This run uses the ASAP7 PDK with modified .lib files. The gates' delay, capacitance and power values were changed, so the results differ from those of the original ASAP7. The other PDK files (.lef, .gds, wire RC) are unchanged.

File: src/rtl/mips_multicycle_control_if.sv
// Control-to-datapath bundle for the multi-cycle MIPS controller.
// master = control unit, slave = datapath/memory side.
interface mips_multicycle_control_if;
  logic [5:0] opcode;
  logic       zero;
  logic       mem_ready;
  logic       pc_write;
  logic [1:0] pc_src;
  logic       ir_write;
  logic       i_or_d;
  logic       mem_read;
  logic       mem_write;
  logic       mem_to_reg;
  logic       link;
  logic [1:0] reg_dst;
  logic       reg_write;
  logic       alu_src_a;
  logic [1:0] alu_src_b;
  logic [2:0] alu_op;
  logic       illegal;
  logic       bus_err;
  logic [3:0] state;

  modport master (
    input  opcode, zero, mem_ready,
    output pc_write, pc_src, ir_write, i_or_d, mem_read, mem_write, mem_to_reg,
           link, reg_dst, reg_write, alu_src_a, alu_src_b, alu_op, illegal,
           bus_err, state
  );

  modport slave (
    output opcode, zero, mem_ready,
    input  pc_write, pc_src, ir_write, i_or_d, mem_read, mem_write, mem_to_reg,
           link, reg_dst, reg_write, alu_src_a, alu_src_b, alu_op, illegal,
           bus_err, state
  );
endinterface

File: src/rtl/mips_multicycle_control.sv
// Multi-cycle MIPS control FSM with memory-wait timeout and sticky traps.
// Optional feature: define MIPS_CTRL_BNE_EN to decode bne (opcode 000101).
module mips_multicycle_control #(
  parameter int MEM_TIMEOUT = 15,
  parameter int CNT_W       = 4
) (
  input logic                         clk,
  input logic                         rst,
  mips_multicycle_control_if.master   bus
);

  typedef enum logic [3:0] {
    IDLE     = 4'd0,
    FETCH    = 4'd1,
    DECODE   = 4'd2,
    MEM_ADDR = 4'd3,
    MEM_RD   = 4'd4,
    WB_MEM   = 4'd5,
    MEM_WR   = 4'd6,
    EXEC_R   = 4'd7,
    EXEC_I   = 4'd8,
    WB_ALU   = 4'd9,
    BRANCH   = 4'd10,
    JUMP     = 4'd11,
    JAL      = 4'd12,
    TRAP     = 4'd13
  } state_e;

  localparam logic [5:0] OP_RTYPE = 6'b000000;
  localparam logic [5:0] OP_LW    = 6'b100011;
  localparam logic [5:0] OP_SW    = 6'b101011;
  localparam logic [5:0] OP_ADDI  = 6'b001000;
  localparam logic [5:0] OP_ANDI  = 6'b001100;
  localparam logic [5:0] OP_ORI   = 6'b001101;
  localparam logic [5:0] OP_BEQ   = 6'b000100;
  localparam logic [5:0] OP_J     = 6'b000010;
  localparam logic [5:0] OP_JAL   = 6'b000011;
`ifdef MIPS_CTRL_BNE_EN
  localparam logic [5:0] OP_BNE   = 6'b000101;
`endif

  localparam logic [2:0] ALU_ADD   = 3'b000;
  localparam logic [2:0] ALU_SUB   = 3'b001;
  localparam logic [2:0] ALU_FUNCT = 3'b010;
  localparam logic [2:0] ALU_AND   = 3'b011;
  localparam logic [2:0] ALU_OR    = 3'b100;

  state_e           state_q, state_d;
  logic [CNT_W-1:0] cnt_q, cnt_d;
  logic             illegal_q, illegal_d;
  logic             bus_err_q, bus_err_d;
  logic             wait_st_s;
  logic             timeout_s;

  // State, timeout counter and sticky trap flags.
  always_ff @(posedge clk) begin
    if (rst) begin
      state_q   <= IDLE;
      cnt_q     <= '0;
      illegal_q <= 1'b0;
      bus_err_q <= 1'b0;
    end else begin
      state_q   <= state_d;
      cnt_q     <= cnt_d;
      illegal_q <= illegal_d;
      bus_err_q <= bus_err_d;
    end
  end

  // Next-state, counter and output decode.
  always_comb begin
    state_d       = state_q;
    illegal_d     = illegal_q;
    bus_err_d     = bus_err_q;
    cnt_d         = '0;
    bus.pc_write   = 1'b0;
    bus.pc_src     = 2'b00;
    bus.ir_write   = 1'b0;
    bus.i_or_d     = 1'b0;
    bus.mem_read   = 1'b0;
    bus.mem_write  = 1'b0;
    bus.mem_to_reg = 1'b0;
    bus.link       = 1'b0;
    bus.reg_dst    = 2'b00;
    bus.reg_write  = 1'b0;
    bus.alu_src_a  = 1'b0;
    bus.alu_src_b  = 2'b00;
    bus.alu_op     = ALU_ADD;

    wait_st_s = (state_q == FETCH) || (state_q == MEM_RD) || (state_q == MEM_WR);
    // mem_ready takes priority over an expiring count
    timeout_s = (MEM_TIMEOUT != 0) && wait_st_s && !bus.mem_ready &&
                (cnt_q == CNT_W'(MEM_TIMEOUT));

    case (state_q)
      IDLE: begin
        state_d = FETCH;
      end
      FETCH: begin
        bus.mem_read  = 1'b1;
        bus.alu_src_b = 2'b01;
        bus.ir_write  = bus.mem_ready;
        bus.pc_write  = bus.mem_ready;
        if (bus.mem_ready) begin
          state_d = DECODE;
        end else begin
          state_d = FETCH;
        end
      end
      DECODE: begin
        bus.alu_src_b = 2'b11;
        case (bus.opcode)
          OP_RTYPE:                  state_d = EXEC_R;
          OP_LW, OP_SW:              state_d = MEM_ADDR;
          OP_ADDI, OP_ANDI, OP_ORI:  state_d = EXEC_I;
          OP_BEQ:                    state_d = BRANCH;
`ifdef MIPS_CTRL_BNE_EN
          OP_BNE:                    state_d = BRANCH;
`endif
          OP_J:                      state_d = JUMP;
          OP_JAL:                    state_d = JAL;
          default: begin
            state_d   = TRAP;
            illegal_d = 1'b1;
          end
        endcase
      end
      MEM_ADDR: begin
        bus.alu_src_a = 1'b1;
        bus.alu_src_b = 2'b10;
        if (bus.opcode == OP_SW) begin
          state_d = MEM_WR;
        end else begin
          state_d = MEM_RD;
        end
      end
      MEM_RD: begin
        bus.mem_read = 1'b1;
        bus.i_or_d   = 1'b1;
        if (bus.mem_ready) begin
          state_d = WB_MEM;
        end else begin
          state_d = MEM_RD;
        end
      end
      WB_MEM: begin
        bus.reg_write  = 1'b1;
        bus.mem_to_reg = 1'b1;
        state_d        = FETCH;
      end
      MEM_WR: begin
        bus.mem_write = 1'b1;
        bus.i_or_d    = 1'b1;
        if (bus.mem_ready) begin
          state_d = FETCH;
        end else begin
          state_d = MEM_WR;
        end
      end
      EXEC_R: begin
        bus.alu_src_a = 1'b1;
        bus.alu_op    = ALU_FUNCT;
        state_d       = WB_ALU;
      end
      EXEC_I: begin
        bus.alu_src_a = 1'b1;
        bus.alu_src_b = 2'b10;
        case (bus.opcode)
          OP_ANDI: bus.alu_op = ALU_AND;
          OP_ORI:  bus.alu_op = ALU_OR;
          default: bus.alu_op = ALU_ADD;
        endcase
        state_d = WB_ALU;
      end
      WB_ALU: begin
        bus.reg_write = 1'b1;
        bus.reg_dst   = (bus.opcode == OP_RTYPE) ? 2'b01 : 2'b00;
        state_d       = FETCH;
      end
      BRANCH: begin
        bus.alu_src_a = 1'b1;
        bus.alu_op    = ALU_SUB;
        bus.pc_src    = 2'b01;
`ifdef MIPS_CTRL_BNE_EN
        bus.pc_write  = (bus.opcode == OP_BNE) ? !bus.zero : bus.zero;
`else
        bus.pc_write  = bus.zero;
`endif
        state_d       = FETCH;
      end
      JUMP: begin
        bus.pc_src   = 2'b10;
        bus.pc_write = 1'b1;
        state_d      = FETCH;
      end
      JAL: begin
        bus.pc_src    = 2'b10;
        bus.pc_write  = 1'b1;
        bus.reg_write = 1'b1;
        bus.reg_dst   = 2'b10;
        bus.link      = 1'b1;
        state_d       = FETCH;
      end
      TRAP: begin
        state_d = TRAP;
      end
      default: begin
        state_d = TRAP;
      end
    endcase

    if (timeout_s) begin
      state_d   = TRAP;
      bus_err_d = 1'b1;
    end else begin
      bus_err_d = bus_err_d;
    end

    // Count only consecutive stalled cycles within one wait state
    if (wait_st_s && !bus.mem_ready && (state_d == state_q) && (MEM_TIMEOUT != 0)) begin
      cnt_d = cnt_q + CNT_W'(1);
    end else begin
      cnt_d = '0;
    end
  end

  assign bus.illegal = illegal_q;
  assign bus.bus_err = bus_err_q;
  assign bus.state   = state_q;

endmodule

File: src/flat_wrapper.sv
// flat-port wrapper written by rule: the top's interface ports become plain ports
module mips_multicycle_control_flat 
#(
  parameter int MEM_TIMEOUT = 15,
  parameter int CNT_W       = 4
)
  (clk, rst, bus_opcode, bus_zero, bus_mem_ready, bus_pc_write, bus_pc_src, bus_ir_write, bus_i_or_d, bus_mem_read, bus_mem_write, bus_mem_to_reg, bus_link, bus_reg_dst, bus_reg_write, bus_alu_src_a, bus_alu_src_b, bus_alu_op, bus_illegal, bus_bus_err, bus_state);
  mips_multicycle_control_if bus_i ();
  input logic clk;
  input logic rst;
  input wire logic [$bits(bus_i.opcode)-1:0] bus_opcode;
  input wire logic [$bits(bus_i.zero)-1:0] bus_zero;
  input wire logic [$bits(bus_i.mem_ready)-1:0] bus_mem_ready;
  output wire logic [$bits(bus_i.pc_write)-1:0] bus_pc_write;
  output wire logic [$bits(bus_i.pc_src)-1:0] bus_pc_src;
  output wire logic [$bits(bus_i.ir_write)-1:0] bus_ir_write;
  output wire logic [$bits(bus_i.i_or_d)-1:0] bus_i_or_d;
  output wire logic [$bits(bus_i.mem_read)-1:0] bus_mem_read;
  output wire logic [$bits(bus_i.mem_write)-1:0] bus_mem_write;
  output wire logic [$bits(bus_i.mem_to_reg)-1:0] bus_mem_to_reg;
  output wire logic [$bits(bus_i.link)-1:0] bus_link;
  output wire logic [$bits(bus_i.reg_dst)-1:0] bus_reg_dst;
  output wire logic [$bits(bus_i.reg_write)-1:0] bus_reg_write;
  output wire logic [$bits(bus_i.alu_src_a)-1:0] bus_alu_src_a;
  output wire logic [$bits(bus_i.alu_src_b)-1:0] bus_alu_src_b;
  output wire logic [$bits(bus_i.alu_op)-1:0] bus_alu_op;
  output wire logic [$bits(bus_i.illegal)-1:0] bus_illegal;
  output wire logic [$bits(bus_i.bus_err)-1:0] bus_bus_err;
  output wire logic [$bits(bus_i.state)-1:0] bus_state;
  assign bus_i.opcode = bus_opcode;
  assign bus_i.zero = bus_zero;
  assign bus_i.mem_ready = bus_mem_ready;
  assign bus_pc_write = bus_i.pc_write;
  assign bus_pc_src = bus_i.pc_src;
  assign bus_ir_write = bus_i.ir_write;
  assign bus_i_or_d = bus_i.i_or_d;
  assign bus_mem_read = bus_i.mem_read;
  assign bus_mem_write = bus_i.mem_write;
  assign bus_mem_to_reg = bus_i.mem_to_reg;
  assign bus_link = bus_i.link;
  assign bus_reg_dst = bus_i.reg_dst;
  assign bus_reg_write = bus_i.reg_write;
  assign bus_alu_src_a = bus_i.alu_src_a;
  assign bus_alu_src_b = bus_i.alu_src_b;
  assign bus_alu_op = bus_i.alu_op;
  assign bus_illegal = bus_i.illegal;
  assign bus_bus_err = bus_i.bus_err;
  assign bus_state = bus_i.state;
  mips_multicycle_control #(.MEM_TIMEOUT(MEM_TIMEOUT), .CNT_W(CNT_W)) u_core (.clk(clk), .rst(rst), .bus(bus_i));
endmodule
File: config.mk
export PLATFORM = asap7
export DESIGN_NAME = mips_multicycle_control_flat
export DESIGN_NICKNAME = d
export VERILOG_FILES = /design/src/rtl/mips_multicycle_control_if.sv /design/src/rtl/mips_multicycle_control.sv /design/src/flat_wrapper.sv
export SDC_FILE = /design/constraint.sdc
export NUM_CORES = 1
export LEC_CHECK = 0
export ABC_AREA = 1
export ABC_CLOCK_PERIOD_IN_PS = 1230
export BUFFER_PORTS_ARGS = -buffer_cell BUFx2_ASAP7_75t_R
export CAP_MARGIN = 40
export CORE_ASPECT_RATIO = 1.5
export CORE_UTILIZATION = 56
export CORNER = WC
export CTS_CLUSTER_DIAMETER = 15
export DETAILED_ROUTE_END_ITERATION = 7
export PLACE_DENSITY = 0.94
export SYNTH_ARGS = -nofsm -noshare
export SYNTH_HDL_FRONTEND = slang
export SYNTH_SLANG_ARGS = --single-unit
export WC_NLDM_LIB_FILES = /design/modified/asap7sc7p5t_AO_RVT_SS_nldm_211120.lib /design/modified/asap7sc7p5t_INVBUF_RVT_SS_nldm_220122.lib /design/modified/asap7sc7p5t_OA_RVT_SS_nldm_211120.lib /design/modified/asap7sc7p5t_SIMPLE_RVT_SS_nldm_211120.lib /design/modified/asap7sc7p5t_SEQ_RVT_SS_nldm_220123.lib
File: constraint.sdc
# times in ps, capacitances in fF
create_clock -name clk -period 1230 [get_ports clk]
set_input_delay 123 -clock clk [delete_from_list [all_inputs] [get_ports clk]]
set_output_delay 123 -clock clk [all_outputs]
set_load 2 [all_outputs]
File: asap7_excerpts/config.mk
# From asap7/config.mk (excerpt)
# A value set with ?= is a default, which the design's own settings replace.
export DONT_USE_CELLS          = *x1p*_ASAP7* *xp*_ASAP7*
export DONT_USE_CELLS          += SDF* ICG*
export MIN_ROUTING_LAYER       ?= M2
export MIN_CLK_ROUTING_LAYER   ?= M4
export MAX_ROUTING_LAYER       ?= M7
File: asap7_excerpts/tech.lef
# From asap7/lef/asap7_tech_1x_201209.lef (excerpt)
LAYER M2
  TYPE ROUTING ;
  DIRECTION HORIZONTAL ;
  WIDTH 0.018 ;
  PITCH 0.045 0.036 ;
END M2
LAYER M3
  TYPE ROUTING ;
  DIRECTION VERTICAL ;
  PITCH 0.036 ;
  WIDTH 0.018 ;
END M3
LAYER M4
  TYPE ROUTING ;
  DIRECTION HORIZONTAL ;
  PITCH 0.048 ;
  WIDTH 0.024 ;
END M4
LAYER M5
  TYPE ROUTING ;
  DIRECTION VERTICAL ;
  PITCH 0.048 ;
  WIDTH 0.024 ;
END M5
LAYER M6
  TYPE ROUTING ;
  DIRECTION HORIZONTAL ;
  PITCH 0.064 ;
  WIDTH 0.032 ;
END M6
LAYER M7
  TYPE ROUTING ;
  DIRECTION VERTICAL ;
  PITCH 0.064 ;
  WIDTH 0.032 ;
  TYPE ROUTING ;
  DIRECTION VERTICAL ;
END M7
# From asap7/lef/asap7sc7p5t_28_R_1x_220121a.lef (excerpt)
SITE asap7sc7p5t
  CLASS CORE ;
  SIZE 0.054 BY 0.270 ;
END asap7sc7p5t
File: asap7_excerpts/setRC.tcl
# From asap7/setRC.tcl (excerpt)
# Resistance in kohm and capacitance in fF, per um of wire. Final timing uses extracted values instead.
set_layer_rc -layer M2 -resistance 4.62311E-02 -capacitance 1.84542E-01
set_layer_rc -layer M3 -resistance 3.63251E-02 -capacitance 1.53955E-01
set_layer_rc -layer M4 -resistance 2.03083E-02 -capacitance 1.89434E-01
set_layer_rc -layer M5 -resistance 1.93005E-02 -capacitance 1.71593E-01
set_layer_rc -layer M6 -resistance 1.18619E-02 -capacitance 1.76146E-01
set_layer_rc -layer M7 -resistance 1.25311E-02 -capacitance 1.47030E-01
set_wire_rc -signal -resistance 3.23151E-02 -capacitance 1.73323E-01
set_wire_rc -clock -resistance 5.13971E-02 -capacitance 1.44549E-01
File: asap7_excerpts/modified/cells.lib
/* modified .lib (not the original values) */
/* An excerpt, not the whole library; the values are the modified ones that the flow read. It holds,
   for a selection of cell families, the type with the most total area after synthesis (run 1). It
   also covers part of the worst setup path after synthesis (run 1). Some of that path's arcs have
   their delay table, with only the index points near the path's slews and loads. Further tables are
   examples, with their first few index points only. Units and nominal conditions, the same in each
   file, are given once. Other cells, attributes and tables are omitted. */
/* /design/modified/asap7sc7p5t_AO_RVT_SS_nldm_211120.lib (modified) */
library (asap7sc7p5t_AO_RVT_SS_nldm_211120) {
  delay_model : table_lookup;
  capacitive_load_unit (1,ff);
  leakage_power_unit : "1pW";
  time_unit : "1ps";
  voltage_unit : "1V";
  nom_voltage : 0.63;
  lu_table_template (delay_template_7x7_x1) {
    variable_1 : input_net_transition;
    variable_2 : total_output_net_capacitance;
  }
  cell (AOI21x1_ASAP7_75t_R) {
    area : 0.11664;
    leakage_power () {
      value : 1844.95;
    }
    pin (Y) {
      direction : output;
      function : "(!A1 * !B) + (!A2 * !B)";
      timing () {
        related_pin : "A2";
        timing_sense : negative_unate;
        timing_type : combinational;
        cell_fall (delay_template_7x7_x1) {
          index_1 ("80, 160, 320");
          index_2 ("1.44, 2.88, 5.76");
          values ( \
            "44.4357, 57.3383, 79.4", \
            "58.8227, 75.9497, 103.524", \
            "78.1925, 101.676, 138.324" \
          );
        }
      }
    }
    pin (A1) {
      direction : input;
      capacitance : 1.17357;
      rise_capacitance : 1.16372;
      fall_capacitance : 1.17357;
    }
    pin (A2) {
      direction : input;
      capacitance : 1.0093;
      rise_capacitance : 1.0093;
      fall_capacitance : 1.00674;
    }
    pin (B) {
      direction : input;
      capacitance : 1.21564;
      rise_capacitance : 1.21564;
      fall_capacitance : 1.21323;
    }
  }
}
/* /design/modified/asap7sc7p5t_INVBUF_RVT_SS_nldm_220122.lib (modified) */
library (asap7sc7p5t_INVBUF_RVT_SS_nldm_211120) {
  lu_table_template (delay_template_7x7_x1) {
    variable_1 : input_net_transition;
    variable_2 : total_output_net_capacitance;
  }
  cell (BUFx2_ASAP7_75t_R) {
    area : 0.0729;
    leakage_power () {
      value : 2017.91;
    }
    pin (Y) {
      direction : output;
      function : "A";
      timing () {
        related_pin : "A";
        timing_sense : positive_unate;
        timing_type : combinational;
        cell_rise (delay_template_7x7_x1) {
          index_1 ("5, 10, 20");
          index_2 ("1.44, 2.88");
          values ( \
            "33.1937, 40.3985", \
            "35.7737, 43.0108", \
            "40.6599, 47.8317" \
          );
        }
      }
    }
    pin (A) {
      direction : input;
      capacitance : 0.64832;
      rise_capacitance : 0.64832;
      fall_capacitance : 0.64816;
    }
  }
  cell (INVx1_ASAP7_75t_R) {
    area : 0.04374;
    leakage_power () {
      value : 601.084;
    }
    pin (Y) {
      direction : output;
      function : "!A";
    }
    pin (A) {
      direction : input;
      capacitance : 0.775546;
      rise_capacitance : 0.775546;
      fall_capacitance : 0.77467;
    }
  }
  cell (INVx6_ASAP7_75t_R) {
    area : 0.11664;
    pin (Y) {
      direction : output;
      function : "!A";
      timing () {
        related_pin : "A";
        timing_sense : negative_unate;
        timing_type : combinational;
        cell_fall (delay_template_7x7_x1) {
          index_1 ("160, 320");
          index_2 ("5.76, 11.52");
          values ( \
            "70.6706, 98.1864", \
            "95.3294, 133.481" \
          );
        }
      }
    }
    pin (A) {
      direction : input;
      capacitance : 4.33076;
      rise_capacitance : 4.33076;
      fall_capacitance : 4.32569;
    }
  }
}
/* /design/modified/asap7sc7p5t_OA_RVT_SS_nldm_211120.lib (modified) */
library (asap7sc7p5t_OA_RVT_SS_nldm_211120) {
  lu_table_template (delay_template_7x7_x1) {
    variable_1 : input_net_transition;
    variable_2 : total_output_net_capacitance;
  }
  cell (OAI21x1_ASAP7_75t_R) {
    area : 0.11664;
    leakage_power () {
      value : 1221.89;
    }
    pin (Y) {
      direction : output;
      function : "(!A1 * !A2) + (!B)";
      timing () {
        related_pin : "A1";
        timing_sense : negative_unate;
        timing_type : combinational;
        cell_rise (delay_template_7x7_x1) {
          index_1 ("5, 10, 20");
          index_2 ("0.72, 1.44");
          values ( \
            "24.4816, 32.057", \
            "26.7671, 34.3066", \
            "31.6684, 39.2268" \
          );
        }
      }
    }
    pin (A1) {
      direction : input;
      capacitance : 1.36756;
      rise_capacitance : 1.36756;
      fall_capacitance : 1.35458;
    }
    pin (A2) {
      direction : input;
      capacitance : 1.16291;
      rise_capacitance : 1.16291;
      fall_capacitance : 1.16042;
    }
    pin (B) {
      direction : input;
      capacitance : 1.55285;
      rise_capacitance : 1.55163;
      fall_capacitance : 1.55285;
    }
  }
}
/* /design/modified/asap7sc7p5t_SIMPLE_RVT_SS_nldm_211120.lib (modified) */
library (asap7sc7p5t_SIMPLE_RVT_SS_nldm_211120) {
  lu_table_template (delay_template_7x7_x1) {
    variable_1 : input_net_transition;
    variable_2 : total_output_net_capacitance;
  }
  power_lut_template (power_template_7x7_x1) {
    variable_1 : input_transition_time;
    variable_2 : total_output_net_capacitance;
  }
  cell (AND2x2_ASAP7_75t_R) {
    area : 0.08748;
    leakage_power () {
      value : 1174.4;
    }
    pin (Y) {
      direction : output;
      function : "(A * B)";
      timing () {
        related_pin : "A";
        timing_sense : positive_unate;
        timing_type : combinational;
        cell_rise (delay_template_7x7_x1) {
          index_1 ("5, 10, 20");
          index_2 ("1.44, 2.88");
          values ( \
            "42.7807, 51.3587", \
            "44.9365, 53.5103", \
            "48.897, 57.444" \
          );
        }
      }
      internal_power () {
        related_pin : "B";
        rise_power (power_template_7x7_x1) {
          index_1 ("5, 10");
          index_2 ("1.44, 2.88, 5.76");
          values ( \
            "0.0971936, 0.101429, 0.10519", \
            "0.096005, 0.0999593, 0.103823" \
          );
        }
      }
    }
    pin (A) {
      direction : input;
      capacitance : 0.662294;
      rise_capacitance : 0.662294;
      fall_capacitance : 0.646988;
    }
    pin (B) {
      direction : input;
      capacitance : 0.725774;
      rise_capacitance : 0.725034;
      fall_capacitance : 0.725774;
    }
  }
  cell (NAND2x1_ASAP7_75t_R) {
    area : 0.08748;
    leakage_power () {
      value : 826.119;
    }
    pin (Y) {
      direction : output;
      function : "(!A) + (!B)";
      timing () {
        related_pin : "B";
        timing_sense : negative_unate;
        timing_type : combinational;
        cell_fall (delay_template_7x7_x1) {
          index_1 ("40, 80, 160");
          index_2 ("1.44, 2.88, 5.76");
          values ( \
            "30.5915, 41.2989, 58.7678", \
            "39.783, 54.589, 76.4848", \
            "51.3429, 71.6772, 102.113" \
          );
        }
      }
      internal_power () {
        related_pin : "B";
        rise_power (power_template_7x7_x1) {
          index_1 ("5, 10");
          index_2 ("0.72, 1.44");
          values ( \
            "0.171866, 0.177241", \
            "0.164807, 0.171538" \
          );
        }
      }
    }
    pin (A) {
      direction : input;
      capacitance : 1.16537;
      rise_capacitance : 1.16537;
      fall_capacitance : 1.12445;
    }
    pin (B) {
      direction : input;
      capacitance : 1.1648;
      rise_capacitance : 1.16468;
      fall_capacitance : 1.1648;
    }
  }
  cell (NOR2x1_ASAP7_75t_R) {
    area : 0.08748;
    leakage_power () {
      value : 1109.07;
    }
    pin (Y) {
      direction : output;
      function : "(!A * !B)";
    }
    pin (A) {
      direction : input;
      capacitance : 1.06243;
      rise_capacitance : 1.03179;
      fall_capacitance : 1.06243;
    }
    pin (B) {
      direction : input;
      capacitance : 1.07989;
      rise_capacitance : 1.07989;
      fall_capacitance : 1.07794;
    }
  }
  cell (NOR2x2_ASAP7_75t_R) {
    area : 0.1458;
    pin (Y) {
      direction : output;
      function : "(!A * !B)";
      timing () {
        related_pin : "B";
        timing_sense : negative_unate;
        timing_type : combinational;
        cell_rise (delay_template_7x7_x1) {
          index_1 ("80, 160");
          index_2 ("2.88, 5.76, 11.52, 23.04");
          values ( \
            "63.922, 89.2119, 127.971, 196.782", \
            "79.7778, 113.769, 165.331, 245.26" \
          );
        }
      }
    }
    pin (A) {
      direction : input;
      capacitance : 2.04545;
      rise_capacitance : 1.98715;
      fall_capacitance : 2.04545;
    }
    pin (B) {
      direction : input;
      capacitance : 2.17776;
      rise_capacitance : 2.17776;
      fall_capacitance : 2.17491;
    }
  }
  cell (XOR2x2_ASAP7_75t_R) {
    area : 0.16038;
    leakage_power () {
      value : 3061.12;
    }
    pin (Y) {
      direction : output;
      function : "(A * !B) + (!A * B)";
      timing () {
        related_pin : "A";
        timing_sense : positive_unate;
        timing_type : combinational;
        when : "!B";
        cell_rise (delay_template_7x7_x1) {
          index_1 ("5, 10");
          index_2 ("1.44, 2.88");
          values ( \
            "57.9899, 68.7084", \
            "60.5469, 71.2425" \
          );
        }
      }
    }
    pin (A) {
      direction : input;
      capacitance : 0.999761;
      rise_capacitance : 0.924538;
      fall_capacitance : 0.999761;
    }
    pin (B) {
      direction : input;
      capacitance : 1.06336;
      rise_capacitance : 1.06336;
      fall_capacitance : 1.05392;
    }
  }
}
/* /design/modified/asap7sc7p5t_SEQ_RVT_SS_nldm_220123.lib (modified) */
library (asap7sc7p5t_SEQ_RVT_SS_nldm_220123) {
  lu_table_template (delay_template_7x7) {
    variable_1 : input_net_transition;
    variable_2 : total_output_net_capacitance;
  }
  power_lut_template (passive_power_template_7x1) {
    variable_1 : input_transition_time;
  }
  cell (DFFHQNx1_ASAP7_75t_R) {
    area : 0.2916;
    leakage_power () {
      value : 1857.46;
    }
    pin (QN) {
      direction : output;
      function : "IQN";
      timing () {
        related_pin : "CLK";
        timing_sense : non_unate;
        timing_type : rising_edge;
        cell_rise (delay_template_7x7) {
          index_1 ("5, 10, 20");
          index_2 ("5.76, 11.52, 23.04");
          values ( \
            "187.269, 251.867, 377.567", \
            "190.335, 254.939, 380.638", \
            "196.59, 261.179, 386.884" \
          );
        }
      }
    }
    pin (CLK) {
      direction : input;
      capacitance : 0.652091;
      rise_capacitance : 0.651988;
      fall_capacitance : 0.652091;
      internal_power () {
        when : "(!D * !QN)";
        fall_power (passive_power_template_7x1) {
          index_1 ("5, 10");
          values ( \
            "0.279807, 0.278503" \
          );
        }
      }
    }
    pin (D) {
      direction : input;
      capacitance : 0.7661;
      rise_capacitance : 0.7661;
      fall_capacitance : 0.757239;
    }
    ff (IQN,IQNN) {
      clocked_on : "CLK";
      next_state : "!D";
    }
  }
}
(results with the modified .lib)
# Cells and area after synthesis (run 1), for the excerpt's cell types

Cells by type:

| cell                          | number | total area (um^2) |
|---|---|---|
| DFFHQNx1                      | 10     | 2.916 |
| AND2x2                        | 19     | 1.662 |
| NAND2x1                       | 14     | 1.225 |
| AOI21x1                       | 8      | 0.933 |
| NOR2x1                        | 10     | 0.875 |
| INVx1                         | 18     | 0.787 |
| OAI21x1                       | 6      | 0.700 |
| NOR2x2                        | 3      | 0.437 |
| XOR2x2                        | 2      | 0.321 |
| INVx6                         | 2      | 0.233 |
| BUFx2                         | 2      | 0.146 |
| types not in the excerpt (14) | 37     | 4.214 |
| total                         | 131    | 14.449 |

# Cell delays on the worst setup path before layout (run 1)

Ideal clock, no wire load.

Path kind: register to register
Clock arrival at the launching flip-flop: 0.0 ps

Arc by arc:

| cell     | timing arc | edges        | input transition (ps) | load (fF) | arc delay (ps) | arrival at the output (ps) |
|---|---|---|---|---|---|---|
| DFFHQNx1 | CLK -> QN  | rise -> rise | 0.0                   | 9.87      | 230.3          | 230.3 |
| INVx6    | A -> Y     | rise -> fall | 259.7                 | 5.54      | 84.8           | 315.1 |
| NOR2x2   | B -> Y     | fall -> rise | 108.3                 | 6.25      | 101.6          | 416.7 |
| NAND2x2  | B -> Y     | rise -> fall | 151.1                 | 2.91      | 50.6           | 467.3 |
| AOI21x1  | A2 -> Y    | fall -> rise | 63.3                  | 3.35      | 69.3           | 536.6 |
| AOI21x1  | A2 -> Y    | rise -> fall | 99.0                  | 3.86      | 69.7           | 606.3 |
| NAND2x1  | A -> Y     | fall -> rise | 85.2                  | 1.89      | 66.1           | 672.4 |
| NAND2x1  | B -> Y     | rise -> fall | 74.0                  | 3.47      | 57.0           | 729.4 |
| AOI211x1 | A1 -> Y    | fall -> rise | 67.7                  | 0.77      | 45.6           | 774.9 |

Data arrival time: 774.9 ps
Required time: 1,171.6 ps
Setup slack: 396.7 ps

(results with the modified .lib)
==> impl_metrics.csv, run 1 <==
group,metric,value,unit
finish,drive_gt1_frac,0.428,
synth,synth_compound_area_frac,0.264,
clocking,cts-root-buf,"BUFx2",
synth,synth_largest_area_cell,"DFFHQNx1",
critical_path,crit_path_max_incr_delay,238,ps
timing,relSlewSlack,0.205,
placement,hpwl,275,um
grt,grt_start_max_net_pins,9,
synth,synth.distinct_cells,25,
run_status,status,"completed",
detailed_routing,wl_m2,81,um
detailed_routing,vias,1208,
grt,first_global_vias,1255,
floorplan,die_x,6.15,um
critical_path,slowest_stage,"DFFHQNx1",
synth,synth_area_leaders,"DFFHQNx1, AND2x2, NAND2x1",
grt,grt_pass1_wl,495,um
timing,setup_viol,0,
pwr,p_per_area,1190,nW/um^2
timing,hold_violations,0,
synth,synth_comb_area_leader,"simple AND/OR/NAND/NOR gates",
synth,yosysWarningCount,1,
grt,grtUsageTotal,0.0788,
floorplan,die-area,50.5,um^2
placement,place_congestion,0.536,
synth,synth_nets,141,
critical_path,critPathRequiredTime,1107,ps
timing,post-route-period-util,0.796,
detailed_routing,drc,0,
timing,tightest_slew,255,ps
synth,avgSynthCellArea,0.110,um^2
synth,synth_ff_type,"DFFHQNx1",
critical_path,end_kind,"output pin",
critical_path,cp_num_buf_inv,3,
floorplan,die_h,8.22,um
detailed_routing,wl,305,um
synth,synth_area,14.4,um^2
detailed_routing,antenna_left,0,
synth,synthArstFlopShare,0,
clocking,clkTransAtPathRegs,47,ps
worst_hold_path,hold_class,"in -> reg",
detailed_routing,wl_m4,22,um
detailed_routing,top_layer,"M5",
detailed_routing,routed_via_density,5.75,
timing,layout_min_cycle_time,979,ps
pwr,p_leak,211,nW
clocking,cts_tree,"built",
floorplan,pin_count,34,
synth,ys_seq_elements,10,
synth,yosysMostFrequentCell,"AND2x2",
detailed_routing,first_iter_violations,7,
clocking,cts_hold_buf,0,
detailed_routing,dr_wl_m3,179,um
critical_path,path_delay_family,"flip-flops",
synth,synth_xor_area_frac,0.0333,
synth,ys_seq_area_frac,0.202,
detailed_routing,detail_route.wl_per_cell,1.45,um
synth,synth_common_cells,"AND2x2, INVx1, NAND2x1",
finish,area_growth,26.2,%
timing,tns,0,ps
clocking,postCtsSetupBuffers,0,
critical_path,worst-setup-path-type,"reg -> out",
timing,timing.final.max_slew_violations,0,
timing,skew,6.34,ps
critical_path,crit_chain,"INVx6 -> NOR2x1 -> NAND2x1 -> INVx1 -> AO32x1 -> BUFx2",
clocking,cts_resized,0,
timing,rsz0062_at_grt,"no",
finish,utilization,0.748,
finish,n_antenna_cell,0,
critical_path,worstSetupStartpointType,"flip-flop",
clocking,clk_path_buf_depth,2,
critical_path,arrival,856,ps
detailed_routing,dr.pass1.iters,2,
clocking,clock_sinks,10,
floorplan,initial_core_util,0.593,
floorplan,rows,22,
clocking,clk_latency,87,ps
flow_run,drv_cap,0,
clocking,cts-buffers-inserted,3,
timing,fmax,1020,MHz
synth,synthAdderAreaFrac,0,
synth,synthCells,131,
finish,final_net_count,178,
floorplan,core,24.4,um^2
grt,grt_overflow_total,0,
placement,portBuffers,33,
synth,synth_top_area_frac,0.202,
critical_path,cp_max_fo,8,
synth,yosys.area_share.simple,0.398,
clocking,htree_levels,1,
pwr,vdd_drop_max,681,uV
[metrics by stage]
step | area (um^2) | instances | worst slack [ps] | power [mW] | hold WS [ps]
after global placement | 18.0 | 207 | 374 | 0.0171 | 167
after detailed placement | 18.0 | 207 | 370 | 0.0172 | 168
final | 18.2 | 210 | 251 | 0.0216 | 59.2
after CTS | 18.2 | 210 | 254 | 0.0216 | 58.7
after global routing | 18.2 | 210 | 225 | 0.0223 | 58.2
after floorplan | 14.4 | 131 | 397 | 0.0145 | 110
[final timing paths]
kind | from | end | slack [ps] | cells after the start
setup reg to reg | u_core.bus.state[2]$_SDFF_PP0_ | u_core.cnt_q[0]$_SDFF_PP0_ | 361 | 8
hold / removal | rst | u_core.bus.state[2]$_SDFF_PP0_ | 59 | 2
hold reg to reg | u_core.cnt_q[2]$_SDFF_PP0_ | u_core.cnt_q[2]$_SDFF_PP0_ | 218 | 2
setup / recovery | u_core.bus.state[2]$_SDFF_PP0_ | bus_alu_op[1] | 251 | 6
[sequential cells by signal (all words and copies together) (netlist names)]
signal / count
u_core.bus.state: 4
u_core.cnt_q: 4
u_core.bus.bus_err: 1
u_core.bus.illegal: 1
[worst register-to-register path, stage by stage, from the launching register on]
cell and delay (ps):
DFFHQNx1 245, INVx6 72, NOR2x1 151, NAND2x1 69, NAND2x1 59, AOI21x1 59, NAND2x1 58, NAND2x1 61
AOI211x1 48
[per-layer routing]
metal,vias up,track usage
M7,-,0
M6,0,0
M5,0,0.0429
M4,22,0.0202
M3,67,0.191
M2,621,0.120
M1,498,-
[cells by family (layout without fill, tap and decap cells)]
group,count (synthesis),in the layout
XOR/XNOR,3,3
AND/OR/NAND/NOR,60,60
buffers and inverters,25,60
AO/OA/AOI/OAI,33,33
flip-flops,10,10
[final cells by class]
cell class	count	area, um^2
clock buffers	3	0.219
fillers	132	6.14
inverters	22	1.22
multi-input cells	96	10.0
flip-flops and latches	10	2.92
well taps	44	1.28
repair buffers	35	2.55
[power by group]
| part | switching, mW | internal [mW] |
|---|---|---|
| clock network | 0.00306 | 0.00154 |
| logic | 0.00738 | 0.00351 |
| registers | 0.000850 | 0.00510 |
[cell usage in the layout (no fill, tap or decap), types with 6 or more instances in the layout]
cell type and count:
NOR2x1 10, BUFx2 38, INVx1 18, AOI21x1 8
AND3x1 8, OAI21x1 6, AO21x1 9, AND2x2 19
DFFHQNx1 10, NAND2x1 14
No activity file was read; power rests on OpenSTA's default activity.
==> run 2, diff against run 1 <==
--- a/config.mk
+++ b/config.mk
@@ -5,16 +5,16 @@
 export SDC_FILE = /design/constraint.sdc
 export NUM_CORES = 1
 export LEC_CHECK = 0
-export ABC_AREA = 1
-export ABC_CLOCK_PERIOD_IN_PS = 1230
+export ABC_AREA = 0
+export ABC_CLOCK_PERIOD_IN_PS = 890
 export BUFFER_PORTS_ARGS = -buffer_cell BUFx2_ASAP7_75t_R
 export CAP_MARGIN = 40
 export CORE_ASPECT_RATIO = 1.5
-export CORE_UTILIZATION = 56
+export CORE_UTILIZATION = 47
 export CORNER = WC
 export CTS_CLUSTER_DIAMETER = 15
 export DETAILED_ROUTE_END_ITERATION = 7
-export PLACE_DENSITY = 0.94
+export PLACE_DENSITY = 0.86
 export SYNTH_ARGS = -nofsm -noshare
 export SYNTH_HDL_FRONTEND = slang
 export SYNTH_SLANG_ARGS = --single-unit
==> constraint.sdc (replaced) <==
# times in ps, capacitances in fF
create_clock -name clk -period 890 [get_ports clk]
set_input_delay 89 -clock clk [delete_from_list [all_inputs] [get_ports clk]]
set_output_delay 89 -clock clk [all_outputs]
set_load 2 [all_outputs]
(results with the modified .lib)
==> run 2 against run 1 <==
Clock-buffer cell count up 1. Power is 32% higher. Setup slack got worse by 220 ps. Synthesized cell count shrank 4.6%. Clock skew increased by 1.7 ps. Critical path type unchanged.
==> impl_metrics.csv, run 2 <==
group,metric,value,unit
timing,hold_ws,20.7,ps
critical_path,end_kind,"output pin",
timing,timing.final.max_slew_violations,0,
run_status,status,"completed",
critical_path,path_delay_family,"simple AND/OR/NAND/NOR gates",
critical_path,worstSetupStartpointType,"flip-flop",
clocking,htree_levels,1,
synth,synthAdderAreaFrac,0.00944,
timing,setup_viol,0,
critical_path,critPathRequiredTime,801,ps
worst_hold_path,min_path_cells,2,
finish,n_antenna_cell,0,
critical_path,cp_max_fo,10,
grt,grt_overflow_total,0,
floorplan,core,28.3,um^2
critical_path,worst-setup-path-type,"reg -> out",
placement,place_area,17.3,um^2
detailed_routing,detail_route.wl_per_cell,1.45,um
synth,yosys.area_share.simple,0.422,
synth,yosysMostFrequentCell,"AND2x2",
finish,multi_input_comb_area,9.65,um^2
finish,area_growth,27.9,%
synth,synth_comb_area_leader,"simple AND/OR/NAND/NOR gates",
placement,place_congestion,0.496,
clocking,cts_hold_buf,0,
critical_path,crit_path_max_incr_delay,224,ps
finish,stdcell_area,17.8,um^2
clocking,clock_sinks,10,
floorplan,die_h,8.66,um
finish,final_net_count,171,
synth,synthArstFlopShare,0,
critical_path,cp_num_buf_inv,2,
timing,fin_ws,29.5,ps
timing,post-route-period-util,0.967,
finish,layout_common_cells,"BUFx2, AND2x2, AND3x1, INVx1, AO21x1",
detailed_routing,wl,301,um
clocking,cts-root-buf,"BUFx2",
synth,synth_compound_area_frac,0.240,
synth,synth_top_area_frac,0.210,
placement,preCtsSetupSlack,125,ps
pwr,p_per_area,1610,nW/um^2
detailed_routing,first_iter_violations,32,
synth,synth_ff_type,"DFFHQNx1",
timing,fmax,1160,MHz
synth,synth_area,13.9,um^2
synth,ys_seq_area_frac,0.210,
detailed_routing,routed_via_density,6.10,
clocking,cts_tree,"built",
pwr,p_leak,193,nW
grt,grt_start_max_net_pins,15,
finish,ff_latch_area,2.95,um^2
timing,hold_violations,0,
synth,synth_common_cells,"AND2x2, AND3x1, DFFHQNx1",
critical_path,arrival,771,ps
placement,dp_cells,203,
finish,final_common_cell,"BUFx2",
critical_path,ff2ff_setup_slack,164,ps
critical_path,reg2regPathDepth,5,
timing,skew,8.03,ps
detailed_routing,dr.pass1.iters,3,
synth,synth_largest_area_cell,"DFFHQNx1",
grt,first_global_vias,1189,
clocking,clk_path_buf_depth,2,
timing,layout_min_cycle_time,860,ps
critical_path,crit_chain,"INVx3 -> AND2x2 -> AND3x1 -> AO21x1 -> OR2x2 -> BUFx2",
clocking,clkTransAtPathRegs,54,ps
detailed_routing,drc,0,
synth,synthCells,125,
worst_hold_path,hold_class,"in -> reg",
synth,yosysWarningCount,1,
timing,tightest_slew,162,ps
placement,hpwl,263,um
flow_run,drv_cap,0,
critical_path,slowest_stage,"DFFHQNx2",
worst_hold_path,min_from,"rst",
pwr,vdd_drop_max,564,uV
finish,n_fill_cell,175,
synth,synth_area_leaders,"DFFHQNx1, AND2x2, AND3x1",
worst_hold_path,min_to,"u_core.bus.bus_err$_SDFFE_PP0P_",
synth,synth_xor_area_frac,0.0231,
critical_path,r2r-end,"u_core.bus.state[2]$_SDFF_PP0_",
synth,avgSynthCellArea,0.111,um^2
pwr,p_total,0.0285,mW
placement,portBuffers,33,
finish,layout.cells.non_filler,208,
critical_path,regToRegStartpoint,"u_core.cnt_q[0]$_SDFF_PP0_",
clocking,cts-buffers-inserted,3,
timing,rsz0062_at_grt,"no",
timing,tns,0,ps
floorplan,die_x,6.44,um
floorplan,rows,24,
synth,ys_seq_elements,10,
finish,utilization,0.627,
synth,synth.distinct_cells,32,
grt,grt_pass1_wl,505,um
timing,relSlewSlack,0.493,
floorplan,pin_count,34,
grt,grtUsageTotal,0.0662,
floorplan,die-area,55.8,um^2
detailed_routing,vias,1268,
finish,drive_gt1_frac,0.506,
detailed_routing,antenna_left,0,
synth,synth_nets,135,
clocking,clk_latency,89,ps
floorplan,initial_core_util,0.490,
run 2: cell types whose count changed in the layout (fill, tap and decap cells not counted), sizes merged, moves of 3 or more:
cell,delta
INV,-9
NAND2,-8
AOI211,-3
OA21,+4
AND4,+5
OR4,+3
NOR2,-6
BUF,+4
OAI21,-5
OR3,+6
OA211,+3
AOI21,-4
run 2: worst register-to-register path, delay by kind of cell, from the launching register on:
family / cells / stage delay, ps
AOI/OAI and AO/OA: 2 / 173
and+or+nand+nor: 3 / 319
DFF: 1 / 201
run 2: worst max path at each step:
stage          slack, ps             to                      startpoint  cells past startpoint
2_1_floorplan        199   bus_pc_write  u_core.bus.state[0]$_SDFF_PP0_                      5
3_3_place_gp         133  bus_reg_write  u_core.bus.state[2]$_SDFF_PP0_                      5
3_5_place_dp         125  bus_reg_write  u_core.bus.state[2]$_SDFF_PP0_                      5
4_1_cts                8  bus_reg_write  u_core.bus.state[2]$_SDFF_PP0_                      5
5_1_grt               10   bus_pc_write  u_core.bus.state[0]$_SDFF_PP0_                      6
6_report              30   bus_pc_write  u_core.bus.state[0]$_SDFF_PP0_                      6
run 2: cells by family after synthesis:
family                     Yosys count
AOI/OAI and AO/OA                   29
xor gates and xnor gates             2
adders and majority gates            1
buffers and inverters               20
DFF                                 10
and+or+nand+nor                     63
run 2: timing repair:
| item | in CTS | in global routing |
|---|---|---|
| endpoints found under the setup margin | 0 | 2 |
| setup buffers | 0 | 1 |
| gates resized for setup | 0 | 1 |
run 2: cell type report:
cell class,instances,share of cell area
Tap cell,48,0.0788
Multi-Input combinational cell,95,0.543
Inverter,13,0.0369
Clock buffer,4,0.0189
Sequential cell,10,0.166
Timing Repair Buffer,38,0.157
run 2: where the power goes:
group          internal (mW)  switching, mW  total (mW)
registers            0.00689       0.000878     0.00779
logic                0.00495        0.00762      0.0127
clock network        0.00337        0.00463     0.00801
total                 0.0152         0.0131      0.0285
run 2: routing by layer:
layer	GRT usage	routed length [um]	up-vias
M5	0.0185	11	0
M6	0	0	0
M4	0.0249	30	17
M7	0	0	-
M3	0.149	165	77
M1	-	-	509
M2	0.124	94	665
==> run 3, diff against run 2 <==
--- a/config.mk
+++ b/config.mk
@@ -6,15 +6,14 @@
 export NUM_CORES = 1
 export LEC_CHECK = 0
 export ABC_AREA = 0
-export ABC_CLOCK_PERIOD_IN_PS = 890
+export ABC_CLOCK_PERIOD_IN_PS = 1035
 export BUFFER_PORTS_ARGS = -buffer_cell BUFx2_ASAP7_75t_R
 export CAP_MARGIN = 40
-export CORE_ASPECT_RATIO = 1.5
-export CORE_UTILIZATION = 47
+export CORE_UTILIZATION = 56
 export CORNER = WC
 export CTS_CLUSTER_DIAMETER = 15
 export DETAILED_ROUTE_END_ITERATION = 7
-export PLACE_DENSITY = 0.86
+export PLACE_DENSITY = 0.94
 export SYNTH_ARGS = -nofsm -noshare
 export SYNTH_HDL_FRONTEND = slang
 export SYNTH_SLANG_ARGS = --single-unit
==> constraint.sdc (replaced) <==
# times in ps, capacitances in fF
create_clock -name clk -period 1035 [get_ports clk]
set_input_delay 103.5 -clock clk [delete_from_list [all_inputs] [get_ports clk]]
set_output_delay 103.5 -clock clk [all_outputs]
set_load 2 [all_outputs]
(results with the modified .lib)
==> run 3 against run 2 <==
Highest routed layer unchanged. Clock power shrank 14%. Die area shrank 13%. Sequential share of layout area grew 0.58 points. Setup slack gained 43 ps. Wire length shrank 1.3%. Clock skew grew 0.32 ps. Worst hold slack gained 15 ps. Flip-flop and latch count is the same. Global-route usage grew 0.88 points. Largest cell class unchanged. Via count shrank 0.39%. Register-to-register slack gained 67 ps. First-iteration DRC count grew 41%.
==> impl_metrics.csv, run 3 (synthesis results as in run 2) <==
group,metric,value,unit
timing,fmax,1040,MHz
detailed_routing,wl_m2,101,um
timing,layout_min_cycle_time,962,ps
timing,relSlewSlack,0.333,
critical_path,end_kind,"output pin",
timing,hold_ws,35.4,ps
detailed_routing,wl_m4,35,um
floorplan,core,23.9,um^2
pwr,p_total,0.0243,mW
finish,n_fill_cell,139,
floorplan,die-area,48.7,um^2
timing,skew,8.35,ps
detailed_routing,drc,0,
critical_path,reg2regPathDepth,4,
detailed_routing,dr.pass1.iters,3,
timing,hold_violations,0,
timing,setup_viol,0,
grt,first_global_vias,1165,
clocking,cts-root-buf,"BUFx2",
detailed_routing,detail_route.wl_per_cell,1.54,um
critical_path,worstSetupStartpointType,"flip-flop",
finish,final_common_cell,"BUFx2",
pwr,vdd_drop_max,1110,uV
worst_hold_path,min_path_cells,2,
clocking,clk_latency,90,ps
clocking,htree_levels,1,
timing,rsz0062_at_grt,"no",
clocking,clk_path_buf_depth,2,
pwr,p_per_area,1420,nW/um^2
grt,grt_start_max_net_pins,15,
floorplan,die_x,6.98,um
worst_hold_path,hold_class,"in -> reg",
timing,fin_ws,72.8,ps
placement,place_area,16.8,um^2
placement,place_congestion,0.520,
detailed_routing,wl,297,um
critical_path,worst-setup-path-type,"reg -> out",
clocking,cts-buffers-inserted,3,
clocking,clkTransAtPathRegs,53,ps
timing,timing.final.max_slew_violations,0,
flow_run,drv_cap,0,
timing,post-route-period-util,0.930,
grt,grt_overflow_total,0,
floorplan,pin_count,34,
grt,grtUsageTotal,0.0750,
timing,tightest_slew,213,ps
run_status,status,"completed",
finish,area_growth,23.6,%
clocking,clock_sinks,10,
grt,grt_pass1_wl,495,um
detailed_routing,top_layer,"M5",
finish,final_net_count,168,
clocking,cts_resized,0,
detailed_routing,routed_via_density,6.54,
finish,n_antenna_cell,0,
placement,portBuffers,33,
detailed_routing,vias,1263,
detailed_routing,dr_wl_m3,150,um
finish,drive_gt1_frac,0.497,
floorplan,initial_core_util,0.582,
critical_path,critPathRequiredTime,932,ps
critical_path,cp_max_fo,14,
placement,hpwl,248,um
floorplan,die_h,6.98,um
detailed_routing,antenna_left,0,
critical_path,arrival,859,ps
clocking,cts_hold_buf,0,
finish,stdcell_area,17.2,um^2
timing,tns,0,ps
clocking,cts_tree,"built",
detailed_routing,first_iter_violations,45,
floorplan,rows,18,
finish,layout_common_cells,"BUFx2, AND2x2, AND3x1, INVx1, AO21x1",
clocking,postCtsSetupBuffers,0,
placement,preCtsSetupSlack,203,ps
pwr,p_leak,188,nW
## run 3: cell count changes in the layout (fill, tap and decap cells not counted)
cell   change
BUFx2      -2
BUFx3      -1
INVx2      +1
INVx3      -1
## run 3: routing by layer
metal,up-vias,track usage
M7,-,0
M6,0,0
M5,0,0.0209
M4,19,0.0289
M3,100,0.159
M2,641,0.154
M1,503,-
## run 3: worst paths after layout
check,start,endpoint,slack [ps]
min reg2reg,u_core.bus.bus_err$_SDFFE_PP0P_,u_core.bus.bus_err$_SDFFE_PP0P_,147
min,rst,u_core.bus.bus_err$_SDFFE_PP0P_,35
max reg2reg,u_core.bus.state[0]$_SDFF_PP0_,u_core.bus.state[2]$_SDFF_PP0_,231
max,u_core.bus.state[0]$_SDFF_PP0_,bus_pc_write,73
## run 3: cell type report
| cell class | instances | area, um^2 | area share |
|---|---|---|---|
| multi-input cells | 95 | 9.65 | 0.562 |
| inverters | 13 | 0.642 | 0.0374 |
| clock buffers | 4 | 0.335 | 0.0195 |
| well taps | 36 | 1.05 | 0.0611 |
| flip-flops and latches | 10 | 2.95 | 0.171 |
| repair buffers | 35 | 2.55 | 0.149 |
## run 3: per-stage QoR
stage	instances	util
2_1_floorplan	125	-
3_3_place_gp	189	0.705
3_5_place_dp	189	0.705
4_1_cts	193	0.719
5_1_grt	193	0.719
6_report	193	0.719
## run 3: report_power, final
part	internal, mW	total, mW	switching [mW]
clock	0.00289	0.00688	0.00398
combinational	0.00415	0.0104	0.00606
sequential	0.00593	0.00708	0.00114
total	0.0130	0.0243	0.0112
## run 3: critical path, stage by stage (launching register included)
cell,delay [ps]
DFFHQNx2,252
INVx2,155
AND2x2,122
AND3x1,60
AO21x1,57
OR2x2,68
BUFx2,51
